===== src/rtl/tour_cmd_seq.sv =====
// Knight's-tour command sequencer: fetches one-hot moves by index and issues a 2-square leg then a 1-square leg.
// Optional macro TOUR_FANFARE_EN: final move's second leg uses the fanfare opcode.
`timescale 1ns/1ps
module tour_cmd_seq #(
    parameter int NUM_MOVES = 24,
    parameter int IDX_W     = 5
) (
    input  logic             clk,
    input  logic             rst,
    input  logic             start_tour,
    input  logic [7:0]       move,
    output logic [IDX_W-1:0] mv_indx,
    output logic [15:0]      cmd,
    output logic             cmd_vld,
    input  logic             cmd_rdy,
    input  logic             resp_done,
    output logic             busy,
    output logic             tour_done,
    output logic             mv_err
);

    typedef enum logic [2:0] {IDLE, LOAD, LEG1, WAIT1, LEG2, WAIT2, NEXT} state_t;

    localparam logic [3:0]       OP_MOVE  = 4'h2;
    localparam logic [IDX_W-1:0] LAST_IDX = IDX_W'(NUM_MOVES - 1);

    state_t     state, nxt_state;
    logic [7:0] mv_lat;
    logic       move_ok;
    logic       last_move;
    logic [3:0] leg2_op;

    assign move_ok   = (move != 8'h00) && ((move & (move - 8'h01)) == 8'h00);
    assign last_move = (mv_indx == LAST_IDX);

`ifdef TOUR_FANFARE_EN
    localparam logic [3:0] OP_FANFARE = 4'h3;
    assign leg2_op = last_move ? OP_FANFARE : OP_MOVE;
`else
    assign leg2_op = OP_MOVE;
`endif

    // Leg 1 travels the axis with the 2-square displacement.
    function automatic logic [7:0] leg1_heading(input logic [7:0] m);
        logic [7:0] h;
        h = 8'h00;
        case (m)
            8'h01, 8'h02: h = 8'h00;
            8'h04, 8'h08: h = 8'h3F;
            8'h10, 8'h20: h = 8'h7F;
            8'h40, 8'h80: h = 8'hBF;
            default:      h = 8'h00;
        endcase
        return h;
    endfunction

    function automatic logic [7:0] leg2_heading(input logic [7:0] m);
        logic [7:0] h;
        h = 8'h00;
        case (m)
            8'h01, 8'h20: h = 8'hBF;
            8'h02, 8'h10: h = 8'h3F;
            8'h04, 8'h80: h = 8'h00;
            8'h08, 8'h40: h = 8'h7F;
            default:      h = 8'h00;
        endcase
        return h;
    endfunction

    always_ff @(posedge clk or posedge rst) begin
        if (rst) state <= IDLE;
        else     state <= nxt_state;
    end

    always_comb begin
        nxt_state = state;
        case (state)
            IDLE:    if (start_tour) nxt_state = LOAD;
            LOAD:    nxt_state = move_ok ? LEG1 : NEXT;
            LEG1:    if (cmd_rdy) nxt_state = WAIT1;
            WAIT1:   if (resp_done) nxt_state = LEG2;
            LEG2:    if (cmd_rdy) nxt_state = WAIT2;
            WAIT2:   if (resp_done) nxt_state = NEXT;
            NEXT:    nxt_state = last_move ? IDLE : LOAD;
            default: nxt_state = IDLE;
        endcase
    end

    always_comb begin
        cmd_vld = (state == LEG1) || (state == LEG2);
    end

    // cmd is loaded one cycle before each LEG state so it is stable throughout backpressure.
    always_ff @(posedge clk or posedge rst) begin
        if (rst) begin
            mv_indx   <= '0;
            cmd       <= 16'h0000;
            busy      <= 1'b0;
            tour_done <= 1'b0;
            mv_err    <= 1'b0;
            mv_lat    <= 8'h00;
        end else begin
            tour_done <= 1'b0;
            case (state)
                IDLE: begin
                    if (start_tour) begin
                        mv_indx <= '0;
                        mv_err  <= 1'b0;
                        busy    <= 1'b1;
                    end
                end
                LOAD: begin
                    mv_lat <= move;
                    if (move_ok) cmd <= {OP_MOVE, leg1_heading(move), 4'h2};
                    else         mv_err <= 1'b1;
                end
                WAIT1: begin
                    if (resp_done) cmd <= {leg2_op, leg2_heading(mv_lat), 4'h1};
                end
                NEXT: begin
                    if (last_move) begin
                        tour_done <= 1'b1;
                        busy      <= 1'b0;
                        mv_indx   <= '0;
                    end else begin
                        mv_indx <= mv_indx + 1'b1;
                    end
                end
                default: ;
            endcase
        end
    end

endmodule

===== config.mk =====
export PLATFORM = ihp-sg13g2
export DESIGN_NAME = tour_cmd_seq
export DESIGN_NICKNAME = d
export VERILOG_FILES = /design/src/rtl/tour_cmd_seq.sv
export SDC_FILE = /design/constraint.sdc
export NUM_CORES = 1
export LEC_CHECK = 0
export BUFFER_PORTS_ARGS = -buffer_cell sg13g2_buf_2
export CAP_MARGIN = 15
export CORE_MARGIN = 20
export CORE_UTILIZATION = 58
export DETAILED_ROUTE_END_ITERATION = 8
export PLACE_DENSITY = 0.87
export SETUP_SLACK_MARGIN = 0.2
export SKIP_LAST_GASP = 1
export SLEW_MARGIN = 20
export SYNTH_ARGS = -nofsm -noshare
export SYNTH_HDL_FRONTEND = slang
export SYNTH_SLANG_ARGS = --single-unit

===== constraint.sdc =====
create_clock -name clk -period 2.6 [get_ports clk]
set_input_delay 0.39 -clock clk [delete_from_list [all_inputs] [get_ports clk]]
set_output_delay 0.39 -clock clk [all_outputs]
set_load 0.02 [all_outputs]

Yosys cells after proc, flatten, opt, wreduce, memory -nomap -nowiden

Index checks and enable logic that the tools add are counted.

Add/sub/neg operators: 2
Equality and inequality tests: 27
Mux-type cells: 24
Bitwise gates (word level): 1
Reductions and logical operators: 19

Operator list:

| operator                                             | number |
|---|---|
| case mux 8 bit (3 select lines)                      | 2 |
| two-way mux 16 bit                                   | 2 |
| case mux 16 bit (2 select lines)                     | 1 |
| case mux 3 bit (7 select lines)                      | 1 |
| two-way mux 3 bit                                    | 6 |
| equality test 8 x 4 -> 1 bit (second input constant) | 2 |
| equality test 8 x 5 -> 1 bit (second input constant) | 2 |
| equality test 8 x 6 -> 1 bit (second input constant) | 2 |
| equality test 8 x 7 -> 1 bit (second input constant) | 2 |
| != test 2 bit (second input constant)                | 8 |
| OR reduction 2 bit                                   | 6 |
| two-way mux 5 bit                                    | 2 |
| case mux 5 bit (2 select lines)                      | 1 |
| equality test 3 bit (second input constant)          | 3 |
| AND reduction 3 bit                                  | 3 |
| AND 8 bit                                            | 1 |
| equality test 8 x 1 -> 1 bit (second input constant) | 1 |
| equality test 8 x 2 -> 1 bit (second input constant) | 1 |
| equality test 8 x 3 -> 1 bit (second input constant) | 1 |
| equality test 8 bit (second input constant)          | 1 |
| zero test 8 bit                                      | 1 |
| nonzero test 8 bit                                   | 1 |
| subtractor 8 x 1 -> 8 bit (second input constant)    | 1 |
| two-way mux 1 bit                                    | 7 |
| other kinds (11)                                     | 15 |

Flip-flop bits (word level): 35
Input port bits: 13
Word-level logic and storage cells: 80

Logic depth before layout (Yosys ltp)

Gate-level depths: netlist (run 1).

Word-level depth: 6
Gate-level depth with buffers: 7
Gate-level depth less buffers: 5

Worst setup path after synthesis (run 1)

OpenSTA, ideal clock, no wires.

Path kind: input port to flip-flop
From: in move[1]
To: reg cmd[9]
Data arrival time: 1.122 ns
Required time: 2.478 ns
Path slack: 1.355 ns
Stages: 5
Buffers on the path: 0
Cell sequence: nor2_1 > xor2_1 > a22oi_1 > o21ai_1 > mux2_1

Word-level cells in the longest chain between the ends: 6
Elaborated cells on any way between the ends: 19
Classes of those cells: 1 x add/sub; 7 x eq/ne; 3 x mux; 1 x bitwise; 7 x reduce/logical

RTL lines:

| element                              | line | text |
|---|---|---|
| start, declared                      | 11   | `input logic [7:0] move,` |
| subtractor 8 x 1 -> 8 bit            | 33   | `assign move_ok = (move != 8'h00) && ((move & (move - 8'h01)) == 8'h00);` |
| AND 8 bit                            | 33   |  |
| zero test 8 bit                      | 33   |  |
| logical AND 1 bit                    | 33   |  |
| != test 2 bit (no source line)       | -    |  |
| AND reduction 3 bit (no source line) | -    |  |
| end signal, assigned                 | 114  | `if (move_ok) cmd <= {OP_MOVE, leg1_heading(move), 4'h2};` |
| end signal, assigned                 | 118  | `if (resp_done) cmd <= {leg2_op, leg2_heading(mv_lat), 4'h1};` |
| end, declared                        | 13   | `output logic [15:0] cmd,` |

Several ways; a longest one is shown, not always the timed one. The select of a mux whose other input is x is not followed.
A chain may end at the register's enable or synchronous reset.

Worst setup path after layout (run 1)

From: reg state[0]
To: reg cmd[11]

Word-level cells in the longest chain between the ends: 3
Elaborated cells on any way between the ends: 7
Classes of those cells: 4 x eq/ne; 1 x mux; 2 x reduce/logical

RTL lines:

| element                                                                      | line | text |
|---|---|---|
| start, declared                                                              | 27   | `state_t state, nxt_state;` |
| start signal, assigned                                                       | 72   | `else state <= nxt_state;` |
| equality test 3 x 1 -> 1 bit or equality test 3 x 2 -> 1 bit (tied branches) | 104  | `case (state)` |
| != test 2 bit (no source line) or nonzero test 2 bit (tied branches)         | -    |  |
| AND reduction 3 bit (no source line)                                         | -    |  |

Several ways; a longest one is shown, not always the timed one.

==> results of run 1 <==
==> per-stage QoR <==
| stage | instances | worst slack (ns) | total power, mW | cell area (sq um) |
|---|---|---|---|---|
| after global placement | 178 | 1.22 | 1.23 | 2780 |
| after global routing | 186 | 1.19 | 1.44 | 2840 |
| after detailed placement | 178 | 1.17 | 1.26 | 2780 |
| final | 186 | 1.31 | 1.37 | 2840 |
| after CTS | 186 | 1.33 | 1.38 | 2840 |
| after floorplan | 154 | 1.36 | 1.16 | 2610 |
==> per-layer routing <==
metal   vias to the layer above  GRT usage
Metal5                        -          0
Metal4                        0    0.00218
Metal3                       21     0.0937
Metal2                      546      0.162
Metal1                      597          -
==> report_power, final <==
part           internal (mW)  switching [mW]
registers              0.708          0.0973
logic                  0.220           0.219
clock network         0.0422          0.0820
total                  0.970           0.399
==> state kept, by name, indices dropped and copies added, names as in the netlist <==
| signal | cells |
|---|---|
| mv_indx | 5 |
| state | 3 |
| mv_err | 1 |
| busy | 1 |
| mv_lat | 8 |
| cmd | 6 |
| tour_done | 1 |
==> synthesized netlist by cell type <==
cell      count  area share
or3_1         1      0.0049
a221oi_1      1      0.0056
buf_8         1      0.0091
buf_16        1       0.018
dfrbpq_1     25        0.48
or3_2         1      0.0056
and3_1        1      0.0049
mux2_1        3       0.021
inv_1         5       0.011
nand3b_1      4       0.020
nor2_1        8       0.023
a21o_1        2      0.0099
buf_2         1      0.0035
nor2_2        3       0.013
nor4_2        1      0.0084
a22oi_1       5       0.021
buf_1        11       0.031
or2_1         3       0.011
tielo         1      0.0028
nor2b_1       3       0.011
nand2_1       9       0.025
or2_2         2      0.0084
nor4_1        2      0.0084
nand3_1       5       0.018
nand2_2       1      0.0042
nand2b_1      4       0.014
mux2_2        8       0.062
or4_1         1      0.0056
and2_1        5       0.018
a21oi_1       2      0.0070
nor3_1        5       0.018
xor2_1        2       0.011
xnor2_1       6       0.034
o21ai_1      17       0.060
==> cell families after synthesis <==
group / synth area share
multiplexers: 0.0830
buffers and inverters: 0.0718
AND/OR/NAND/NOR: 0.219
AO/OA/AOI/OAI: 0.103
XOR/XNOR: 0.0450
other: 0.00282
flip-flops: 0.475
==> critical path: stages (launching register included) <==
cell	delay [ns]
dfrbpq_1	0.24
buf_1	0.18
nand2_1	0.11
nor2_2	0.15
nand2_1	0.15
o21ai_1	0.15
mux2_1	0.21
==> worst min path at each step <==
stage | slack, ns | end | from
finish | 0.31 | busy$_DFFE_PP0P_ | busy$_DFFE_PP0P_
global route | 0.33 | cmd[0]$_DFFE_PP0P_ | cmd[0]$_DFFE_PP0P_
CTS | 0.31 | mv_err$_DFFE_PP0P_ | mv_err$_DFFE_PP0P_
detailed placement | 0.28 | mv_err$_DFFE_PP0P_ | mv_err$_DFFE_PP0P_
global placement | 0.28 | mv_err$_DFFE_PP0P_ | mv_err$_DFFE_PP0P_
floorplan | 0.32 | mv_err$_DFFE_PP0P_ | mv_err$_DFFE_PP0P_
==> final cells by class <==
class | instances | area [sq um] | area share
flip-flops and latches | 25 | 1220 | 0.430
repair buffers | 38 | 334 | 0.117
clock inverters | 3 | 16.3 | 0.00574
clock buffers | 5 | 45.4 | 0.0159
inverters | 5 | 27.2 | 0.00957
tie cells | 5 | 36.3 | 0.0128
multi-input cells | 105 | 1160 | 0.408
==> impl_metrics.csv, run 1 <==
group,metric,value,unit
critical_path,cp-start-kind,"flop",
clock_tree,clkSlewWorstSetupHoldPaths,0.07,ns
floorplan,die_h,107,um
clock_tree,postCtsSetupBuffers,0,
detailed_routing,via_count,1164,
critical_path,r2r-start,"state[0]$_DFFE_PP0P_",
clock_tree,cts-htree-levels,2,
floorplan,placementRows,16,
clock_tree,cts_root_buf,"buf_2",
detailed_routing,drtPass1Iterations,4,
floorplan,core,0.00401,sq mm
pwr,p_per_area,481,mW/mm^2
floorplan,io_pins,38,
timing,maxSlewViolCount,0,
yosys,synthCells,150,
detailed_routing,wl_metal3,2100,um
global_route,grt_max_degree,9,
global_route,grt.overflow.total,0,
critical_path,endpoint,"cmd[11]$_DFFE_PP0P_",
timing,fmax,778,MHz
critical_path,crit_required,2.70,ns
timing,tightest_slew,0.284,ns
detailed_routing,highest_layer,"Metal4",
global_route,grt_first_pass_wirelength,7440,um
yosys,ys_seq_area_frac,0.475,
timing,max_slew_margin,0.887,
critical_path,reg2regPathDepth,6,
yosys,syn_area_per_cell,17.2,sq um
timing,finalSetupViolations,0,
timing,drv_fanout,0,
timing,skew,0.0136,ns
placement,io_buffer_count,32,
final_layout,final_common_cell,"buf_2",
timing,fin_crit_sh,0.494,
yosys,yosysUniqueCellTypes,34,
clock_tree,insertion_delay,0.21,ns
yosys,synth_area,0.00258,sq mm
final_layout,fin_util,0.710,
min_path,min_path_cells,2,
critical_path,path_max_fanout,8,
critical_path,critPathKind,"flop to flop",
final_layout,final_layout_size_suffix_gt1_frac,0.285,
clock_tree,clock-sinks,25,
detailed_routing,drt-metal2-wl,2640,um
global_route,grt_pass1_vias,1102,
floorplan,dieArea,0.0114,sq mm
final_layout,layout.nets,198,
final_layout,diodes,0,
detailed_routing,ant_nets,0,
detailed_routing,drt-total-wl,4880,um
yosys,ys_ff_latch,25,
timing,fin_hold_ws,0.310,ns
global_route,grt_usage,0.0622,
min_path,hp-class,"flop to flop",
critical_path,startpoint,"state[0]$_DFFE_PP0P_",
final_layout,nFillCells,196,
placement,hpwl,4070,um
floorplan,initial_core_util,0.644,
final_layout,area_growth,10.3,%
pwr,max-vdd-ir-drop,5.82,mV
pwr,power_leakage,87.7,nW
timing,min_period,1.29,ns
job,maxCapViolations,0,
clock_tree,cts_buffers,5,
floorplan,die_x,107,um
global_route,grt_antenna_before_repair,0,
detailed_routing,first_iter_violations,71,
critical_path,r2r-end,"cmd[11]$_DFFE_PP0P_",
critical_path,ff2ff_setup_slack,1.31,ns
detailed_routing,drc_errors,0,
final_layout,final_cell_mix,"37 x buf_2, 25 x dfrbpq_1, 17 x o21ai_1",
yosys,yosysWarnings,1,
timing,rsz0062_at_grt,"false",
critical_path,arrival,1.38,ns
detailed_routing,wire_per_inst,26.2,um
detailed_routing,viasPerCell,6.26,
clock_tree,clockBufferDepth,2,
placement,gp_congestion,0.531,
timing,tns,0,ns
run_status,outcome,"finished, final reports clean",
detailed_routing,dr_wl_metal4,137,um
floorplan,nWellTaps,0,
clock_tree,cts_tree,"done",
timing,hold_violations,0,
clock_tree,cts.repair.resized,0,
critical_path,worst_setup_path_end_kind,"flop",
clock_tree,holdBufCountCts,0,
Power figures use the tool's default switching activity.
==> run 2: changes to the inputs <==
CORE_UTILIZATION = 54   (was 58)
PLACE_DENSITY = 0.81   (was 0.87)
clock period = 1.3 ns   (was 2.6 ns; I/O delays follow)
==> run 2 against run 1 <==
  * Power grew 100%
  * Wire length down 8.5%
  * Final area grew 1.7%
  * Worst setup slack worse by 1.0 ns
  * Hold slack got worse by 0.12 ns
  * First-iteration DRC count increased by 9.9%
  * Sequential power rose by 98%
  * Register-to-register slack worse by 1.0 ns
  * Sequential share of layout area fell by 0.60 points
  * Clock skew up 0.0021 ns
  * Via count fell by 1.8%
  * Clock-buffer cell count stayed put
  * Largest cell class unchanged
  * Largest power group unchanged
  * Highest routed layer unchanged
==> impl_metrics.csv, run 2 (synthesis results as in run 1) <==
group,metric,value,unit
final_layout,multi_input_area,0.00116,sq mm
clock_tree,clockBufferDepth,2,
placement,gp_congestion,0.533,
clock_tree,clock-sinks,25,
final_layout,largest_reg_flops,8,
global_route,grt.overflow.total,0,
timing,skew,0.0156,ns
global_route,grt_first_pass_wirelength,7290,um
floorplan,io_pins,38,
final_layout,layout.nets,204,
final_layout,seq_area,0.00123,sq mm
timing,hold_violations,0,
final_layout,finalNonFillerCells,192,
final_layout,final_layout_size_suffix_gt1_frac,0.292,
run_status,outcome,"finished, final reports clean",
global_route,grt_max_degree,9,
final_layout,final_cell_mix,"38 x buf_2, 23 x dfrbpq_1, 17 x o21ai_1",
critical_path,path_max_fanout,6,
clock_tree,cts_root_buf,"buf_2",
min_path,min_path_cells,3,
timing,fin_crit_sh,0.786,
detailed_routing,viasPerCell,5.95,
detailed_routing,via_count,1143,
pwr,p_per_area,951,mW/mm^2
critical_path,ff2ff_setup_slack,0.28,ns
floorplan,dieArea,0.0119,sq mm
timing,fmax,978,MHz
critical_path,crit_chain,"nand2_1, nor2_2, buf_1, nor2b_1, a22oi_1, mux2_1",
critical_path,worst_setup_path_end_kind,"flop",
floorplan,die_h,109,um
detailed_routing,drtPass1Iterations,4,
min_path,hp-class,"input pin to flop",
global_route,grt_pass1_vias,1180,
min_path,min_to,"state[1]$_DFFE_PP0P_",
critical_path,critPathKind,"flop to flop",
floorplan,initial_core_util,0.585,
timing,rsz0062_at_grt,"false",
timing,maxSlewViolCount,0,
global_route,grt_usage,0.0534,
detailed_routing,first_iter_violations,78,
timing,finalSetupViolations,0,
clock_tree,cts_buffers,5,
critical_path,cp-start-kind,"flop",
timing,max_slew_margin,0.872,
timing,drv_fanout,0,
min_path,hp-start,"resp_done",
clock_tree,cts-htree-levels,2,
detailed_routing,drt-total-wl,4460,um
critical_path,reg2regPathDepth,6,
critical_path,cp_slowest_cell,"dfrbpq_1",
final_layout,final_common_cell,"buf_2",
pwr,totalPowerFinal,2.75,mW
floorplan,core,0.00441,sq mm
global_route,grt_antenna_before_repair,0,
critical_path,slowest_delay,0.24,ns
job,maxCapViolations,0,
critical_path,arrival,1.10,ns
floorplan,placementRows,17,
final_layout,top_register,"mv_lat",
final_layout,diodes,0,
placement,io_buffer_count,32,
detailed_routing,drc_errors,0,
placement,dp.cells,178,
clock_tree,clkSlewWorstSetupHoldPaths,0.09,ns
placement,hpwl,3530,um
pwr,max-vdd-ir-drop,8.06,mV
final_layout,reg.largest.list,"mv_lat x8, cmd x6, mv_indx x5",
timing,fin_hold_ws,0.195,ns
critical_path,r2r-end,"cmd[9]$_DFFE_PP0P_",
floorplan,nWellTaps,0,
floorplan,die_x,109,um
critical_path,crit_required,1.38,ns
critical_path,r2r-start,"state[0]$_DFFE_PP0P_",
final_layout,area_growth,12.2,%
timing,min_period,1.02,ns
timing,tns,0,ns
clock_tree,cts_tree,"done",
clock_tree,insertion_delay,0.20,ns
final_layout,nFillCells,217,
detailed_routing,ant_nets,0,
placement,placed_area,0.00279,sq mm
final_layout,final_area,0.00289,sq mm
detailed_routing,wire_per_inst,23.2,um
pwr,power_leakage,112,nW
timing,tightest_slew,0.322,ns
[run 2: repair_timing]
item                                    4_1_cts  5_1_grt
pin swaps                                     1        2
resized for setup                             1        0
setup buffers                                 1        5
endpoints found under the hold margin         0        0
hold buffers                                  0        0
endpoints found under the setup margin        4        4
[run 2: final cells by class]
cell class,instances,area share
tie cells,5,0.0125
clock buffers,5,0.0157
flip-flops and latches,25,0.424
repair buffers,44,0.131
clock inverters,3,0.00564
multi-input cells,105,0.401
inverters,5,0.00940
[run 2: power breakdown]
part / internal, mW / switching (mW)
Sequential: 1.42 / 0.172
Combinational: 0.459 / 0.456
Clock: 0.0846 / 0.161
[run 2: worst max-delay path: cells and delay by family (launching register included)]
family                 cells  cell delay [ns]
muxes                      1             0.12
AOI/OAI and AO/OA          1             0.08
DFF                        1             0.24
and+or+nand+nor            3             0.34
buffers and inverters      1             0.14
[run 2: how the worst max path moves through the flow]
| stage | start | end | slack (ns) | cells after the start |
|---|---|---|---|---|
| 2_1_floorplan | state[2]$_DFFE_PP0P_ | cmd[9]$_DFFE_PP0P_ | 0.18 | 7 |
| 3_3_place_gp | move[1] | cmd[9]$_DFFE_PP0P_ | 0.1 | 6 |
| 3_5_place_dp | move[1] | cmd[10]$_DFFE_PP0P_ | 0.04 | 6 |
| 4_1_cts | state[1]$_DFFE_PP0P_ | cmd[10]$_DFFE_PP0P_ | 0.21 | 6 |
| 5_1_grt | state[0]$_DFFE_PP0P_ | cmd[9]$_DFFE_PP0P_ | 0.19 | 6 |
| 6_report | state[0]$_DFFE_PP0P_ | cmd[9]$_DFFE_PP0P_ | 0.28 | 6 |
[run 2: per-layer routing]
| layer | wire length (um) | GRT usage | share of wire |
|---|---|---|---|
| Metal4 | 124 | 0 | 0.028 |
| Metal5 | 0 | 0 | 0 |
| Metal2 | 2350 | 0.138 | 0.53 |
| Metal3 | 1980 | 0.0827 | 0.44 |
[run 2: through the flow]
| step | utilization | worst slack [ns] |
|---|---|---|
| after floorplan | - | 0.185 |
| after global placement | 0.631 | 0.0961 |
| after detailed placement | 0.631 | 0.0400 |
| after CTS | 0.648 | 0.208 |
| after global routing | 0.656 | 0.191 |
| final | 0.656 | 0.278 |
==> run 3: changes to the inputs <==
ABC_AREA = 1   (was default)
clock period = 1 ns   (was 1.3 ns; I/O delays follow)
==> run 3 against run 2 <==
  * Sequential power is 37% higher
  * Synthesized area grew 5.1%
  * Fmax grew 4.8%
  * Combinational power up 130%
  * Global-route usage rose by 1.1 points
  * Clock power grew 68%
  * Via count increased by 23%
  * Critical path depth increased by 2
==> impl_metrics.csv, run 3 <==
group,metric,value,unit
timing,finalSetupViolations,0,
floorplan,initial_core_util,0.565,
final_layout,seq_area,0.00124,sq mm
yosys,synth_top_area_frac,0.452,
detailed_routing,via_count,1404,
yosys,synth_commonest_cells,"45 x nand2_1, 25 x dfrbpq_1, 22 x inv_1",
critical_path,arrival,1.05,ns
pwr,p_per_area,1300,mW/mm^2
critical_path,crit_required,1.08,ns
final_layout,final_layout_size_suffix_gt1_frac,0.403,
timing,tightest_slew,0.183,ns
job,maxCapViolations,0,
yosys,ys_seq_area_frac,0.452,
floorplan,die_x,111,um
floorplan,io_pins,38,
yosys,synth.most_common_cell,"nand2_1",
critical_path,ff2ff_setup_slack,0.02,ns
final_layout,top_register,"mv_lat",
placement,io_buffer_count,32,
timing,fmax,1020,MHz
detailed_routing,wire_per_inst,19.9,um
clock_tree,cts-htree-levels,2,
global_route,grt.overflow.total,0,
floorplan,core,0.00480,sq mm
placement,hpwl,3810,um
floorplan,placementRows,18,
yosys,ys_ff_latch,25,
placement,gp_congestion,0.503,
timing,fin_hold_ws,0.129,ns
clock_tree,clock-sinks,25,
detailed_routing,drc_errors,0,
clock_tree,cts_buffers,5,
global_route,grt_pass1_vias,1451,
critical_path,worst_setup_path_end_kind,"flop",
global_route,grt_max_degree,8,
global_route,grt_antenna_before_repair,0,
final_layout,fin_util,0.753,
final_layout,largest_reg_flops,8,
final_layout,area_growth,33.4,%
yosys,dominantRegCellSynth,"dfrbpq_1",
yosys,syn_area_per_cell,13.8,sq um
floorplan,dieArea,0.0123,sq mm
final_layout,multi_input_area,0.00129,sq mm
detailed_routing,first_iter_violations,61,
yosys,synth_area,0.00271,sq mm
clock_tree,clkSlewWorstSetupHoldPaths,0.05,ns
clock_tree,holdBufCountCts,0,
min_path,hp-class,"input pin to flop",
yosys,ys_top_cells_by_area,"dfrbpq_1 45%, nand2_1 12%, o21ai_1 5.0%",
timing,fin_crit_sh,0.976,
timing,skew,0.00536,ns
run_status,outcome,"finished, final reports clean",
floorplan,die_h,111,um
final_layout,diodes,0,
detailed_routing,drt-total-wl,5530,um
final_layout,final_area,0.00362,sq mm
clock_tree,clockBufferDepth,2,
yosys,yosysUniqueCellTypes,29,
placement,placed_area,0.00308,sq mm
final_layout,final_cell_mix,"38 x buf_2, 33 x buf_1, 31 x nand2_1",
critical_path,cp-start-kind,"flop",
timing,rsz0062_at_grt,"true",
final_layout,layout.nets,290,
pwr,max-vdd-ir-drop,13.9,mV
timing,max_slew_margin,0.927,
pwr,power_leakage,98.7,nW
detailed_routing,ant_nets,0,
timing,hold_violations,0,
final_layout,final_common_cell,"buf_2",
final_layout,nFillCells,222,
timing,drv_fanout,0,
detailed_routing,dr_wl_metal4,102,um
yosys,synthCells,197,
min_path,min_path_cells,3,
detailed_routing,drtPass1Iterations,4,
timing,min_period,0.976,ns
timing,tns,0,ns
yosys,yosysWarnings,1,
clock_tree,cts_root_buf,"buf_4",
yosys,yosysTopAreaCell,"dfrbpq_1",
global_route,grt_usage,0.0643,
clock_tree,cts_tree,"done",
critical_path,critPathKind,"flop to flop",
final_layout,reg.largest.list,"mv_lat x8, cmd x6, mv_indx x5",
critical_path,path_max_fanout,3,
critical_path,reg2regPathDepth,8,
detailed_routing,drt-metal2-wl,3180,um
detailed_routing,wl_metal3,2250,um
global_route,grt_first_pass_wirelength,8900,um
clock_tree,insertion_delay,0.19,ns
detailed_routing,viasPerCell,5.05,
floorplan,nWellTaps,0,
timing,maxSlewViolCount,0,
[run 3: cell count changes after synthesis, moves of 5 or more]
cell / previous run / this run
nand2_1: 9 / 45
nor2_2: 3 / 9
mux2_2: 8 / 0
nor2_1: 8 / 16
inv_1: 5 / 22
nand3_1: 5 / 10
[run 3: report_power, final]
group	switching, mW	internal, mW	total, mW
registers	0.234	1.94	2.18
clock network	0.217	0.194	0.411
logic	1.08	1.02	2.10
[run 3: path summary, 6_finish.rpt]
path                                       startpoint                endpoint
max in group asynchronous                         rst     cmd[11]$_DFFE_PP0P_
min in group asynchronous                         rst  mv_indx[0]$_DFFE_PP0P_
worst max-delay path            mv_lat[7]$_DFFE_PP0P_     cmd[11]$_DFFE_PP0P_
worst min-delay path                          move[4]   mv_lat[4]$_DFFE_PP0P_
worst max register to register  mv_lat[7]$_DFFE_PP0P_     cmd[11]$_DFFE_PP0P_
worst min register to register     cmd[1]$_DFFE_PP0P_      cmd[1]$_DFFE_PP0P_
[run 3: logic make-up after synthesis]
kind of cell | Yosys count | synth area share
AO/OA/AOI/OAI | 22 | 0.0776
XOR/XNOR | 5 | 0.0268
buffers and inverters | 39 | 0.0997
flip-flops | 25 | 0.452
multiplexers | 2 | 0.0134
other | 1 | 0.00268
AND/OR/NAND/NOR | 103 | 0.328
[run 3: worst max-delay path, stage by stage, from the launching register on]
cell and delay, ns:
dfrbpq_2 0.20, nor2_2 0.08, nand2_2 0.09, nor2b_2 0.07, nand3_1 0.15, buf_1 0.11
a21oi_2 0.07, nand2_2 0.06, nand2_2 0.04
[run 3: final cells by class]
type / count / area share
Clock buffer: 5 / 0.0201
Clock inverter: 3 / 0.00452
Inverter: 28 / 0.0497
Multi-Input combinational cell: 132 / 0.357
Sequential cell: 25 / 0.344
Tie cell: 5 / 0.0100
Timing Repair Buffer: 80 / 0.215
[run 3: layer usage]
layer,vias to the layer above,part of all wire,global-route usage
Metal2,586,0.57,0.175
Metal4,0,0.018,0
Metal5,-,0,0
Metal3,28,0.41,0.0933
Metal1,790,-,-
[run 3: repair_timing]
action,CTS,global route
resized for setup,22,15
pin swaps,13,21
setup buffers,25,10
endpoints found under the setup margin,23,27
[run 3: stage by stage]
step / instances / worst slack, ns / power (mW)
floorplan: 201 / 0.141 / 3.22
global placement: 235 / 0.0516 / 3.66
detailed placement: 235 / 0.0228 / 3.68
CTS: 268 / 0.0771 / 4.39
global route: 278 / -0.0326 / 4.94
finish: 278 / 0.0242 / 4.69
